This run uses the IHP SG13G2 PDK with a modified .lib file. The gates' delay, capacitance and power values were changed, so the results differ from those of the original IHP SG13G2. The other PDK files (.lef, .gds, wire RC) are unchanged.

## config.mk

```make
export PLATFORM = ihp-sg13g2
export DESIGN_NAME = vga_sync_ctrl
export DESIGN_NICKNAME = d
export VERILOG_FILES = /design/src/rtl/vga_sync_ctrl_pkg.sv /design/src/rtl/vga_axis_counter.sv /design/src/rtl/vga_sync_ctrl.sv
export SDC_FILE = /design/constraint.sdc
export NUM_CORES = 1
export LEC_CHECK = 0
export BUFFER_PORTS_ARGS = -buffer_cell sg13g2_buf_2
export CAP_MARGIN = 30
export CORE_MARGIN = 20
export CORE_UTILIZATION = 56
export DETAILED_ROUTE_END_ITERATION = 8
export GPL_TIMING_DRIVEN = 0
export LIB_FILES = /design/modified/sg13g2_stdcell_typ_1p20V_25C.lib
export PLACE_DENSITY = 0.77
export REMOVE_ABC_BUFFERS = 1
export SYNTH_ARGS = -nofsm -noshare
export SYNTH_HDL_FRONTEND = slang
export SYNTH_SLANG_ARGS = --single-unit
```

## constraint.sdc

```tcl
create_clock -name Clk -period 1.88 [get_ports Clk]
set_input_delay 0.188 -clock Clk [delete_from_list [all_inputs] [get_ports Clk]]
set_output_delay 0.188 -clock Clk [all_outputs]
set_load 0.02 [all_outputs]
```

## src/rtl/vga_sync_ctrl_pkg.sv

```systemverilog
// Shared 640x480 VGA timing constants and the per-axis segment encoding.
// The pixel memory and colour logic also use these definitions.
package vga_sync_ctrl_pkg;

  localparam int unsigned PosW = 10;

  localparam int unsigned HVisible = 640;
  localparam int unsigned HFp      = 16;
  localparam int unsigned HSync    = 96;
  localparam int unsigned HBp      = 48;
  localparam int unsigned HTotal   = HVisible + HFp + HSync + HBp;

  localparam int unsigned VVisible = 480;
  localparam int unsigned VFp      = 10;
  localparam int unsigned VSync    = 2;
  localparam int unsigned VBp      = 33;
  localparam int unsigned VTotal   = VVisible + VFp + VSync + VBp;

  typedef enum logic [1:0] {
    StActive = 2'd0,
    StFront  = 2'd1,
    StSync   = 2'd2,
    StBack   = 2'd3
  } axis_state_e;

endpackage

```

## src/rtl/vga_axis_counter.sv

```systemverilog
// One raster axis: position counter with wrap and the ACTIVE/FRONT/SYNC/BACK segment FSM.
// Exposes the next segment so the parent can register aligned sync/blank outputs.
module vga_axis_counter
  import vga_sync_ctrl_pkg::*;
#(
  parameter int unsigned Visible = HVisible,
  parameter int unsigned Fp      = HFp,
  parameter int unsigned Sync    = HSync,
  parameter int unsigned Bp      = HBp
) (
  input  logic            clk_i,
  input  logic            rst_ni,
  input  logic            advance_i,
  output logic [PosW-1:0] count_o,
  output axis_state_e     state_next_o,
  output logic            wrap_o
);

  localparam int unsigned Total = Visible + Fp + Sync + Bp;
  localparam logic [PosW-1:0] EndActive = PosW'(Visible - 1);
  localparam logic [PosW-1:0] EndFront  = PosW'(Visible + Fp - 1);
  localparam logic [PosW-1:0] EndSync   = PosW'(Visible + Fp + Sync - 1);
  localparam logic [PosW-1:0] EndBack   = PosW'(Total - 1);

  logic [PosW-1:0] count_q, count_d;
  axis_state_e     state_q, state_d;

  assign wrap_o = advance_i && (count_q == EndBack);

  always_comb begin
    count_d = count_q;
    state_d = state_q;
    if (advance_i) begin
      count_d = wrap_o ? '0 : count_q + PosW'(1);
      unique case (state_q)
        StActive: if (count_q == EndActive) state_d = StFront;
        StFront:  if (count_q == EndFront)  state_d = StSync;
        StSync:   if (count_q == EndSync)   state_d = StBack;
        StBack:   if (count_q == EndBack)   state_d = StActive;
        default:                            state_d = StActive;
      endcase
    end
  end

  always_ff @(posedge clk_i or negedge rst_ni) begin
    if (!rst_ni) begin
      count_q <= '0;
      state_q <= StActive;
    end else begin
      count_q <= count_d;
      state_q <= state_d;
    end
  end

  assign count_o      = count_q;
  assign state_next_o = state_d;

endmodule

```

## src/rtl/vga_sync_ctrl.sv

```systemverilog
// VGA raster timing: pixel divider, H/V scan counters, registered sync/blank outputs,
// frame-start pulse and a grant handshake at the start of vertical blanking.
module vga_sync_ctrl
  import vga_sync_ctrl_pkg::*;
#(
  parameter int unsigned CLK_DIV   = 2,
  parameter int unsigned H_VISIBLE = HVisible,
  parameter int unsigned H_FP      = HFp,
  parameter int unsigned H_SYNC    = HSync,
  parameter int unsigned H_BP      = HBp,
  parameter int unsigned V_VISIBLE = VVisible,
  parameter int unsigned V_FP      = VFp,
  parameter int unsigned V_SYNC    = VSync,
  parameter int unsigned V_BP      = VBp,
  parameter bit          SYNC_POL  = 1'b0
) (
  input  logic            Clk,
  input  logic            reset,
  output logic [PosW-1:0] Posx,
  output logic [PosW-1:0] Posy,
  output logic            hsync,
  output logic            vsync,
  output logic            video_on,
  output logic            pix_tick,
  output logic            frame_start,
  input  logic            upd_req,
  output logic            upd_ack
);

  localparam logic [3:0]      DivLast  = 4'(CLK_DIV - 1);
  localparam logic [PosW-1:0] LastLine = PosW'(V_VISIBLE - 1);

  logic [3:0]  div_q, div_d;
  logic        tick_q;
  logic        h_wrap, v_wrap, v_advance, grant;
  axis_state_e h_state_next, v_state_next;
  logic        hsync_q, vsync_q, video_on_q, frame_start_q, upd_ack_q;

  always_comb begin
    div_d = (div_q == DivLast) ? 4'd0 : div_q + 4'd1;
  end

  // Tick is registered so it is low in reset and constant-high for CLK_DIV=1.
  always_ff @(posedge Clk or negedge reset) begin
    if (!reset) begin
      div_q  <= 4'd0;
      tick_q <= 1'b0;
    end else begin
      div_q  <= div_d;
      tick_q <= (div_q == DivLast);
    end
  end

  assign v_advance = tick_q && h_wrap;

  vga_axis_counter #(
    .Visible (H_VISIBLE),
    .Fp      (H_FP),
    .Sync    (H_SYNC),
    .Bp      (H_BP)
  ) u_h_axis (
    .clk_i        (Clk),
    .rst_ni       (reset),
    .advance_i    (tick_q),
    .count_o      (Posx),
    .state_next_o (h_state_next),
    .wrap_o       (h_wrap)
  );

  vga_axis_counter #(
    .Visible (V_VISIBLE),
    .Fp      (V_FP),
    .Sync    (V_SYNC),
    .Bp      (V_BP)
  ) u_v_axis (
    .clk_i        (Clk),
    .rst_ni       (reset),
    .advance_i    (v_advance),
    .count_o      (Posy),
    .state_next_o (v_state_next),
    .wrap_o       (v_wrap)
  );

  // The only step into (0, V_VISIBLE) is the last visible line wrapping.
  assign grant = v_advance && (Posy == LastLine);

  // Decoding the next segment keeps these aligned with Posx/Posy on the same edge.
  always_ff @(posedge Clk or negedge reset) begin
    if (!reset) begin
      hsync_q       <= ~SYNC_POL;
      vsync_q       <= ~SYNC_POL;
      video_on_q    <= 1'b0;
      frame_start_q <= 1'b0;
      upd_ack_q     <= 1'b0;
    end else begin
      frame_start_q <= v_wrap;
      upd_ack_q     <= grant && upd_req;
      if (tick_q) begin
        hsync_q    <= (h_state_next == StSync) ? SYNC_POL : ~SYNC_POL;
        vsync_q    <= (v_state_next == StSync) ? SYNC_POL : ~SYNC_POL;
        video_on_q <= (h_state_next == StActive) && (v_state_next == StActive);
      end
    end
  end

  assign hsync       = hsync_q;
  assign vsync       = vsync_q;
  assign video_on    = video_on_q;
  assign pix_tick    = tick_q;
  assign frame_start = frame_start_q;
  assign upd_ack     = upd_ack_q;

endmodule

```

## ihp-sg13g2_excerpts/config.mk

```make
# Excerpt of ihp-sg13g2/config.mk
# A value set with ?= is a default, which the design's own settings replace.
export DONT_USE_CELLS += \
sg13g2_lgcp_1 \
sg13g2_sighold \
sg13g2_slgcp_1 \
sg13g2_dfrbp_2
export IO_PLACER_V ?= Metal2
export IO_PLACER_H ?= Metal3
export MIN_ROUTING_LAYER    ?= Metal2
export MAX_ROUTING_LAYER    ?= Metal5
```

## ihp-sg13g2_excerpts/tech.lef

```lef
# Excerpt of ihp-sg13g2/lef/sg13g2_tech.lef
LAYER Metal1
  TYPE ROUTING ;
  DIRECTION HORIZONTAL ;
  PITCH 0.42 ;
  WIDTH 0.16 ;
END Metal1
LAYER Metal2
  TYPE ROUTING ;
  DIRECTION VERTICAL ;
  PITCH 0.48 ;
  WIDTH 0.20 ;
END Metal2
LAYER Metal3
  TYPE ROUTING ;
  DIRECTION HORIZONTAL ;
  PITCH 0.42 ;
  WIDTH 0.20 ;
END Metal3
LAYER Metal4
  TYPE ROUTING ;
  DIRECTION VERTICAL ;
  PITCH 0.48 ;
  WIDTH 0.20 ;
END Metal4
LAYER Metal5
  TYPE ROUTING ;
  DIRECTION HORIZONTAL ;
  PITCH 0.42 ;
  WIDTH 0.20 ;
END Metal5
# Excerpt of ihp-sg13g2/lef/sg13g2_stdcell.lef
SITE CoreSite
  CLASS CORE ;
  SIZE 0.48 BY 3.78 ;
END CoreSite
```

## ihp-sg13g2_excerpts/setRC.tcl

```tcl
# Excerpt of ihp-sg13g2/setRC.tcl
# Resistance in kohm and capacitance in pF, per um of wire. Final timing uses extracted values instead.
set_layer_rc -layer Metal2 -resistance 2.53519E-03 -capacitance 1.69121E-04
set_layer_rc -layer Metal3 -resistance 1.54329E-03 -capacitance 1.82832E-04
set_layer_rc -layer Metal4 -resistance 6.31424E-04 -capacitance 1.66454E-04
set_layer_rc -layer Metal5 -resistance 6.84051E-04 -capacitance 8.57431E-05
set_wire_rc -signal -resistance 2.07259E-03 -capacitance 1.73072E-04
set_wire_rc -clock -resistance 2.48603E-03 -capacitance 1.44812E-04
```

## ihp-sg13g2_excerpts/modified/cells.lib

```liberty
/* Modified .lib (not the original IHP SG13G2 values) */
/* An excerpt, not the whole library; the values are the modified ones that the flow read. It holds,
   for a selection of cell families, the type with the most instances after synthesis. It also
   covers part of the worst setup path after synthesis. Delay tables are given for some arcs of that
   path, cut to the rows and columns near its slews and loads. Further tables are examples, with
   their first few index points only. Other cells, attributes and tables are omitted. */
/* /design/modified/sg13g2_stdcell_typ_1p20V_25C.lib (modified) */
library (sg13g2_stdcell_typ_1p20V_25C) {
  delay_model : table_lookup;
  capacitive_load_unit (1,pf);
  leakage_power_unit : "1pW";
  time_unit : "1ns";
  voltage_unit : "1V";
  input_threshold_pct_fall : 50;
  input_threshold_pct_rise : 50;
  nom_voltage : 1.2;
  output_threshold_pct_fall : 50;
  output_threshold_pct_rise : 50;
  slew_lower_threshold_pct_fall : 20;
  slew_lower_threshold_pct_rise : 20;
  slew_upper_threshold_pct_fall : 80;
  slew_upper_threshold_pct_rise : 80;
  power_lut_template (POWER_7x7ds1) {
    variable_1 : input_transition_time;
    variable_2 : total_output_net_capacitance;
  }
  lu_table_template (TIMING_DELAY_7x7ds1) {
    variable_1 : input_net_transition;
    variable_2 : total_output_net_capacitance;
  }
  power_lut_template (passive_POWER_7x1ds1) {
    variable_1 : input_transition_time;
  }
  cell (sg13g2_a21oi_1) {
    area : 9.072;
    cell_leakage_power : 162.557;
    pin (Y) {
      direction : "output";
      function : "!((A1*A2)+B1)";
      max_capacitance : 0.3;
      timing () {
        related_pin : "A1";
        timing_sense : negative_unate;
        timing_type : combinational;
        cell_rise (TIMING_DELAY_7x7ds1) {
          index_1 ("0.0186, 0.0966, 0.174");
          index_2 ("0.001, 0.0234");
          values ( \
            "0.0384664, 0.146536", \
            "0.0595712, 0.173153", \
            "0.071124, 0.195531" \
          );
        }
      }
    }
    pin (A1) {
      direction : "input";
      capacitance : 0.00220016;
    }
    pin (A2) {
      direction : "input";
      capacitance : 0.00222613;
    }
    pin (B1) {
      direction : "input";
      capacitance : 0.00210115;
    }
  }
  cell (sg13g2_and2_1) {
    area : 9.072;
    cell_leakage_power : 222.928;
    pin (X) {
      direction : "output";
      function : "(A*B)";
      max_capacitance : 0.3;
      timing () {
        related_pin : "A";
        timing_sense : positive_unate;
        timing_type : combinational;
        cell_rise (TIMING_DELAY_7x7ds1) {
          index_1 ("0.0186, 0.0966");
          index_2 ("0.001, 0.0234, 0.039");
          values ( \
            "0.0629826, 0.128328, 0.169846", \
            "0.0935628, 0.159833, 0.201278" \
          );
        }
      }
    }
    pin (A) {
      direction : "input";
      capacitance : 0.0019832;
    }
    pin (B) {
      direction : "input";
      capacitance : 0.00197817;
    }
  }
  cell (sg13g2_buf_4) {
    area : 14.5152;
    pin (X) {
      direction : "output";
      function : "A";
      max_capacitance : 1.2;
      timing () {
        related_pin : "A";
        timing_sense : positive_unate;
        timing_type : combinational;
        cell_fall (TIMING_DELAY_7x7ds1) {
          index_1 ("0.0186, 0.0966");
          index_2 ("0.001, 0.0936");
          values ( \
            "0.0618202, 0.12538", \
            "0.0988466, 0.163404" \
          );
        }
      }
    }
    pin (A) {
      direction : "input";
      capacitance : 0.00329491;
    }
  }
  cell (sg13g2_buf_8) {
    area : 23.5872;
    cell_leakage_power : 1454.65;
    pin (X) {
      direction : "output";
      function : "A";
      max_capacitance : 2.4;
    }
    pin (A) {
      direction : "input";
      capacitance : 0.00762354;
    }
  }
  cell (sg13g2_dfrbpq_1) {
    area : 48.9888;
    cell_leakage_power : 811.72;
    pin (Q) {
      direction : "output";
      function : "IQ";
      max_capacitance : 0.3;
      timing () {
        related_pin : "CLK";
        timing_sense : non_unate;
        timing_type : rising_edge;
        cell_rise (TIMING_DELAY_7x7ds1) {
          index_1 ("0.0186, 0.0966");
          index_2 ("0.0234, 0.039");
          values ( \
            "0.301316, 0.360226", \
            "0.353195, 0.412262" \
          );
        }
      }
    }
    pin (CLK) {
      direction : "input";
      capacitance : 0.00268659;
      internal_power () {
        rise_power (passive_POWER_7x1ds1) {
          index_1 ("0.0186, 0.0966, 0.174");
          values ( \
            "0.0153551, 0.0148181, 0.0148548" \
          );
        }
      }
    }
    pin (D) {
      direction : "input";
      capacitance : 0.00137703;
    }
    pin (RESET_B) {
      direction : "input";
      capacitance : 0.00493406;
    }
    ff (IQ,IQN) {
      clear : "RESET_B'";
      clocked_on : "CLK";
      next_state : "D";
    }
  }
  cell (sg13g2_inv_1) {
    area : 5.4432;
    cell_leakage_power : 84.4243;
    pin (Y) {
      direction : "output";
      function : "!(A)";
      max_capacitance : 0.3;
      timing () {
        related_pin : "A";
        timing_sense : negative_unate;
        timing_type : combinational;
        cell_rise (TIMING_DELAY_7x7ds1) {
          index_1 ("0.0186, 0.0966, 0.174");
          index_2 ("0.001, 0.0234, 0.039");
          values ( \
            "0.0238551, 0.0984804, 0.148639", \
            "0.0462067, 0.14776, 0.199917", \
            "0.0573728, 0.186795, 0.245035" \
          );
        }
      }
    }
    pin (A) {
      direction : "input";
      capacitance : 0.00209324;
    }
  }
  cell (sg13g2_nand2_1) {
    area : 7.2576;
    cell_leakage_power : 106.432;
    pin (Y) {
      direction : "output";
      function : "!(A*B)";
      max_capacitance : 0.3;
      internal_power () {
        related_pin : "B";
        rise_power (POWER_7x7ds1) {
          index_1 ("0.0186, 0.0966");
          index_2 ("0.001, 0.0234");
          values ( \
            "0.00243605, 0.0026203", \
            "0.00224554, 0.0024503" \
          );
        }
      }
    }
    pin (A) {
      direction : "input";
      capacitance : 0.0023376;
    }
    pin (B) {
      direction : "input";
      capacitance : 0.00241228;
    }
  }
  cell (sg13g2_nand3_1) {
    area : 9.072;
    pin (Y) {
      direction : "output";
      function : "!(A*B*C)";
      max_capacitance : 0.3;
      timing () {
        related_pin : "C";
        timing_sense : negative_unate;
        timing_type : combinational;
        cell_fall (TIMING_DELAY_7x7ds1) {
          index_1 ("0.0186, 0.0966");
          index_2 ("0.001, 0.0234");
          values ( \
            "0.0622947, 0.209839", \
            "0.0903533, 0.243902" \
          );
        }
      }
    }
    pin (A) {
      direction : "input";
      capacitance : 0.00233261;
    }
    pin (B) {
      direction : "input";
      capacitance : 0.00243769;
    }
    pin (C) {
      direction : "input";
      capacitance : 0.00241313;
    }
  }
  cell (sg13g2_nor2_1) {
    area : 7.2576;
    cell_leakage_power : 135.995;
    pin (Y) {
      direction : "output";
      function : "!(A+B)";
      max_capacitance : 0.3;
    }
    pin (A) {
      direction : "input";
      capacitance : 0.00316231;
    }
    pin (B) {
      direction : "input";
      capacitance : 0.00303582;
    }
  }
  cell (sg13g2_nor3_2) {
    area : 16.3296;
    pin (Y) {
      direction : "output";
      function : "!(A+B+C)";
      max_capacitance : 0.6;
      timing () {
        related_pin : "B";
        timing_sense : negative_unate;
        timing_type : combinational;
        cell_rise (TIMING_DELAY_7x7ds1) {
          index_1 ("0.0186, 0.0966");
          index_2 ("0.001, 0.0468");
          values ( \
            "0.0582278, 0.242455", \
            "0.0803192, 0.268639" \
          );
        }
      }
    }
    pin (A) {
      direction : "input";
      capacitance : 0.00599008;
    }
    pin (B) {
      direction : "input";
      capacitance : 0.00598187;
    }
    pin (C) {
      direction : "input";
      capacitance : 0.00579472;
    }
  }
  cell (sg13g2_o21ai_1) {
    area : 9.072;
    cell_leakage_power : 191.226;
    pin (Y) {
      direction : "output";
      function : "!((A1+A2)*B1)";
      max_capacitance : 0.3;
      timing () {
        related_pin : "A2";
        timing_sense : negative_unate;
        timing_type : combinational;
        cell_rise (TIMING_DELAY_7x7ds1) {
          index_1 ("0.0186, 0.0966");
          index_2 ("0.001, 0.0234, 0.039");
          values ( \
            "0.0456174, 0.168764, 0.252514", \
            "0.06856, 0.196554, 0.280578" \
          );
        }
      }
    }
    pin (A1) {
      direction : "input";
      capacitance : 0.00269724;
    }
    pin (A2) {
      direction : "input";
      capacitance : 0.00267248;
    }
    pin (B1) {
      direction : "input";
      capacitance : 0.0025677;
    }
  }
  cell (sg13g2_or4_1) {
    area : 14.5152;
    cell_leakage_power : 239.53;
    pin (X) {
      direction : "output";
      function : "(A+B+C+D)";
      max_capacitance : 0.3;
      timing () {
        related_pin : "A";
        timing_sense : positive_unate;
        timing_type : combinational;
        cell_fall (TIMING_DELAY_7x7ds1) {
          index_1 ("0.0186, 0.0966");
          index_2 ("0.001, 0.0234");
          values ( \
            "0.21241, 0.311553", \
            "0.242261, 0.34138" \
          );
        }
      }
    }
    pin (A) {
      direction : "input";
      capacitance : 0.00238082;
    }
    pin (B) {
      direction : "input";
      capacitance : 0.00229738;
    }
    pin (C) {
      direction : "input";
      capacitance : 0.00226724;
    }
    pin (D) {
      direction : "input";
      capacitance : 0.00219171;
    }
  }
  cell (sg13g2_xnor2_1) {
    area : 14.5152;
    cell_leakage_power : 260.988;
    pin (Y) {
      direction : "output";
      function : "!(A^B)";
      max_capacitance : 0.3;
      timing () {
        related_pin : "A";
        timing_sense : non_unate;
        timing_type : combinational;
        cell_rise (TIMING_DELAY_7x7ds1) {
          index_1 ("0.0186, 0.0966");
          index_2 ("0.001, 0.0234");
          values ( \
            "0.0641874, 0.21997", \
            "0.0966866, 0.257928" \
          );
        }
      }
      internal_power () {
        related_pin : "B";
        rise_power (POWER_7x7ds1) {
          index_1 ("0.0186, 0.0966");
          index_2 ("0.001, 0.0234");
          values ( \
            "0.00771602, 0.00768395", \
            "0.00738895, 0.00754187" \
          );
        }
      }
    }
    pin (A) {
      direction : "input";
      capacitance : 0.0047223;
    }
    pin (B) {
      direction : "input";
      capacitance : 0.00427418;
    }
  }
}
```

(results with the modified .lib)
# Yosys cells after proc, flatten, opt, wreduce, memory -nomap -nowiden
# Index checks and enable logic that the tools add are counted.
# op_classes
bitwise_logic,0
magnitude_cmp,0
div,0
n_reduce_logical,10
n_mul,0
n_shift,0
muxes,17
eq_ne,17
n_addsub,3
# op_table
cell,count
equality test 10 bit (second input constant),5
equality test 10 x 9 -> 1 bit (second input constant),3
adder 10 x 1 -> 10 bit (second input constant),2
2-to-1 mux 10 bit,2
2-to-1 mux 2 bit,10
one-hot mux 2 bit (4 select lines),2
equality test 2 bit (second input constant),6
zero test 2 bit,4
logical AND 1 bit,6
adder 4 x 1 -> 4 bit (second input constant),1
equality test 2 x 1 -> 1 bit (second input constant),2
equality test 4 x 1 -> 1 bit (second input constant),1
2-to-1 mux 4 bit,1
2-to-1 mux 1 bit,2
# totals
regBits,34
ram_bits,0
in_bits,3
latch_bits,0
romBits,0
memories,0
out_inout_bits,26
wordCells,58

# Depth between registers and ports, before layout
# logic_depth
word_depth,6
ltp_mapped,8
depth_no_buf,6

# Modules after synthesis
# From an unflattened synthesis, not the netlist that was laid out.
# hier_totals
cells_unflattened,173
hier_area_um2,3126.1
# by_module_without_submodules
module,n_inst,area_each_um2,cells_each,seq_area_each_um2
vga_axis_counter at u_v_axis,1,1197.5,71,587.9
vga_axis_counter at u_h_axis,1,1190.2,68,587.9
vga_sync_ctrl,1,738.5,34,489.9

# Least setup slack after synthesis
# No wires, ideal clock.
# synth_timing
path_type,reg2reg
startpoint,"register tick_q, in the netlist pix_tick"
endpoint,"register video_on_q, in the netlist video_on"
setup_ns,0.167
required_ns,1.713
stages_incl_launch_ff,9
slack_ns,0.382
period_less_slack_ns,1.498
path_buffers,2
t_arrival_ns,1.331
cell_sequence,dfrbpq_1 -> buf_8 -> nand3_1 -> buf_4 -> or4_1 -> nor3_2 -> o21ai_1 -> or4_1 -> o21ai_1
# synth_via
elab_chain_len,5
elab_cells_between_ends,7
classes_between,mux: 2; reduce/logical: 5
# synth_lines
element,line,text
start: declaration,vga_sync_ctrl.sv:34,logic tick_q;
start signal: assignment,vga_sync_ctrl.sv:50,tick_q <= (div_q == DivLast);
logical AND 1 bit,vga_axis_counter.sv:28,assign wrap_o = advance_i && (count_q == EndBack);
logical AND 1 bit (*),vga_sync_ctrl.sv:54,assign v_advance = tick_q && h_wrap;
2-to-1 mux 2 bit (*),vga_axis_counter.sv:33,if (advance_i) begin
net u_v_axis.state_next_o[1],vga_axis_counter.sv:15,"output axis_state_e state_next_o,"
zero test 2 bit (*),vga_sync_ctrl.sv:101,video_on_q <= (h_state_next == StActive) && (v_state_next == StActive);
logical AND 1 bit (*),vga_sync_ctrl.sv:101,
end signal: assignment,vga_sync_ctrl.sv:101,
end: declaration,vga_sync_ctrl.sv:37,"logic hsync_q, vsync_q, video_on_q, frame_start_q, upd_ack_q;"
# Mark *: on every way through the listed nets, which the timed path passes. The rest lies on a longest branch.
# A chain may end at the register's enable or synchronous reset.

# Worst setup path after layout
# layout_timing
startpoint,"register u_h_axis.count_q[0], in the netlist u_h_axis.count_o[0]"
endpoint,"register video_on_q, in the netlist video_on"
# layout_via
elab_chain_len,6
elab_cells_between_ends,16
classes_between,eq/ne: 4; mux: 7; reduce/logical: 5
# layout_lines
element,line,text
start: declaration,vga_axis_counter.sv:25,"logic [PosW-1:0] count_q, count_d;"
start signal: assignment,vga_axis_counter.sv:50,count_q <= count_d;
equality test 10 bit,vga_axis_counter.sv:28,
logical AND 1 bit,vga_axis_counter.sv:28,
logical AND 1 bit,vga_sync_ctrl.sv:54,
2-to-1 mux 2 bit,vga_axis_counter.sv:33,
net u_v_axis.state_next_o[1],vga_axis_counter.sv:15,
zero test 2 bit,vga_sync_ctrl.sv:101,
logical AND 1 bit,vga_sync_ctrl.sv:101,
# The timed path passes the listed nets, and every way through them passes these cells.

# Use of the excerpt's cells after synthesis
# synth_cell_usage
cell_type,count,area_um2
dfrbpq_1,34,1665.6
nand2_1,17,123.4
nor2_1,17,123.4
xnor2_1,13,188.7
o21ai_1,11,99.8
inv_1,10,54.4
a21oi_1,9,81.6
and2_1,8,72.6
nand3_1,8,72.6
or4_1,4,58.1
buf_8,1,23.6
nor3_2,1,16.3
buf_4,1,14.5
types not in the excerpt (13),40,444.4
all cells,174,3039.0

# Slew, load and delay along the worst setup path after synthesis
# No wires, ideal clock.
# synth_path_start
path_type,reg2reg
launch_clk_at_ns,0.0000
# synth_path_arcs
cell_type,arc,edge_in_out,in_slew_ns,load_cap_pF,arc_delay_ns,t_out_ns
dfrbpq_1,CLK -> Q,rise -> rise,0.0000,0.0278,0.3054,0.3054
buf_8,A -> X,rise -> rise,0.1640,0.0259,0.1240,0.4293
nand3_1,C -> Y,rise -> fall,0.0328,0.0032,0.0817,0.5110
buf_4,A -> X,fall -> fall,0.0885,0.0213,0.1092,0.6202
or4_1,A -> X,fall -> fall,0.0330,0.0142,0.2763,0.8964
nor3_2,B -> Y,fall -> rise,0.0898,0.0028,0.0859,0.9823
o21ai_1,A2 -> Y,rise -> fall,0.0767,0.0062,0.0630,1.0454
or4_1,A -> X,fall -> fall,0.0458,0.0025,0.2296,1.2749
o21ai_1,A2 -> Y,fall -> rise,0.0463,0.0014,0.0558,1.3307
# synth_path_end
t_arrival_ns,1.3307
required_ns,1.7126
slack_ns,0.3818

(results with the modified .lib)
==> reports/metrics.yaml <==
p_total_mw: 1.75
synth-seq-cells: 34
die-area_mm2: 0.0129
finalHoldWorstSlack_ns: 0.150
fin_nets: 222
cts.path.max_buffers: 2
grt_pass1_vias: 1396
dr_wl_metal4_um: 65
htree_levels: 3
antenna_cells: 0
p_leak_nw: 202
status: "complete, no violations"
fp.dieW_um: 114
synth.largest_area_cell: "dfrbpq_1"
netlist_area_mm2: 0.00304
grt_pass1_wl_um: 8580
overflow: 0
pin_count: 29
powerDensity_mw_per_mm2: 500
gp_congestion: 0.486
drive_above_1_share: 0.202
firstDrtPassIters: 4
synth_area_leaders: "dfrbpq_1 55%, xnor2_1 6.2%, nand2_1 4.1%, nor2_1 4.1%, o21ai_1 3.3%"
syn2layout_area_growth_pct: 15.1
n_tap_cell: 0
critPathMaxFanout: 6
postPlaceCellArea_mm2: 0.00331
wl_per_cell_um: 23.2
required_ns: 1.92
routed-via-count: 1352
metal2Wirelength_um: 2970
dp_hpwl_um: 3960
ys_seq_area_frac: 0.548
final-setup-viol-count: 0
tightest_slew_ns: 0.342
vias_per_cell: 6.06
min_path_type: "in2reg"
worstSetupEndpointType: "flop"
fin_setup_tns_ns: 0
clkTransAtPathRegs_ns: 0.04
fin_area_mm2: 0.00350
maxUsedRoutingLayer: "Metal4"
drv_fanout: 0
synth_cell_types: 26
yosysMostFrequentCell: "dfrbpq_1"
drtAntennaViolNets: 0
cap_violations: 0
clkSinkCount: 34
first_iter_violations: 82
finalWirelength_um: 5170
clock_latency_ns: 0.21
max_freq_mhz: 595
arrival_ns: 1.72
synthCells: 174
whs_path_depth: 3
syn_area_per_cell_um2: 17.5
cts_resized: 0
rows: 18
multi_input_area_mm2: 0.00128
initial_utilization: 0.608
yosys.area.top_type_share: 0.548
core-area_mm2: 0.00500
route.detailed.drc: 0
cp-start-kind: "flop"
reg2reg_depth: 6
ff_latch_area_mm2: 0.00167
cts_tree: "built"
rsz0062_at_grt: "no"
grt_usage: 0.0608
synth_flop_cell: "dfrbpq_1"
slew_viol_final: 0
grt_max_degree: 9
slew_headroom: 0.863
fill_cells: 237
cts_root_buf: "buf_4"
ir_drop_v: 0.00327
hold_viol: 0
numCtsBuffers: 9
io_buffers: 28
yosysWarnings: 1
finalClockSkew_ns: 0.00361
ctsHoldBuffers: 0
antenna_found_initial: 0
die-height_um: 114
route.metal3.wl_um: 2140
cts_setup_buffers: 0
synthTopCellsByCount: "34 x dfrbpq_1, 17 x nand2_1, 17 x nor2_1, 13 x xnor2_1, 11 x o21ai_1"
period_needed_ns: 1.68
fin_crit_sh: 0.894
critical_path_class: "reg2reg"
[layout make-up]
cell class	count	share of cell area
clock buffer	15	0.0529
inverter	10	0.0156
multi-input combinational	128	0.366
sequential	34	0.476
timing repair buffer	36	0.0892
[stage by stage]
step / instances / worst slack [ns] / utilization
4_1_cts: 223 / 0.204 / 0.700
6_report: 223 / 0.198 / 0.700
3_5_place_dp: 208 / 0.250 / 0.663
5_1_grt: 223 / 0.0834 / 0.700
2_1_floorplan: 172 / 0.284 / -
3_3_place_gp: 200 / 0.156 / 0.651
[registers in the layout, summed over array words and instances (netlist names)]
| register | flops |
|---|---|
| hsync | 1 |
| pix_tick | 1 |
| u_h_axis.state_q | 2 |
| vsync | 1 |
| upd_ack | 1 |
| u_v_axis.state_q | 2 |
| div_q | 4 |
| u_v_axis.count_o | 10 |
| video_on | 1 |
| u_h_axis.count_o | 10 |
| frame_start | 1 |
[cell usage in the layout (no fill, tap or decap)]
cell type  instances
a221oi_1           1
or4_1              4
nand2b_1           5
and2_1             8
buf_4              9
or2_1              3
buf_1              8
nor2b_1            6
buf_2             34
inv_1             10
nand2_1           17
nor4_1             3
nor3_2             1
xor2_1             3
xnor2_1           13
and4_1             2
a21oi_1            9
nor2_1            17
nand4_1            6
nor3_1             3
nand3_1            8
nand3b_1           2
nor4_2             1
and3_1             2
a22oi_1            3
o21ai_1           11
dfrbpq_1          34
[kinds of logic (layout without fill, tap and decap cells)]
logic type | after synthesis | count (layout) | share of synthesized area
XOR/XNOR | 16 | 16 | 0.0764
AND/OR/NAND/NOR | 88 | 88 | 0.270
flip-flops | 34 | 34 | 0.548
buffers and inverters | 12 | 61 | 0.0304
AO/OA/AOI/OAI | 24 | 24 | 0.0752
[routing by layer]
metal / vias up / GRT usage
Metal5: - / 0
Metal4: 0 / 0
Metal3: 18 / 0.0895
Metal1: 727 / -
Metal2: 607 / 0.163
[final timing paths]
path                                     start             endpoint  slack (ns)
min in group asynchronous                reset  u_h_axis.state_q[1]        0.36
hold / removal                         upd_req              upd_ack        0.15
setup reg to reg           u_h_axis.count_o[0]             video_on        0.20
max in group asynchronous                reset  u_v_axis.count_o[8]        0.93
setup / recovery           u_h_axis.count_o[0]             video_on        0.20
hold reg to reg                          vsync                vsync        0.36
[report_power, final]
group          total (mW)  internal (mW)  switching (mW)
logic              0.0127        0.00268          0.0100
clock network       0.394          0.224           0.170
registers            1.34           1.34               0
total                1.75           1.57           0.180
[worst max-delay path, cell delays in order (launching register included)]
cell and delay [ns]:
dfrbpq_1 0.32, nand3_1 0.31, or4_1 0.39, nor3_2 0.10, o21ai_1 0.08, or4_1 0.24
o21ai_1 0.08
No activity file was read; power rests on OpenSTA's default activity.
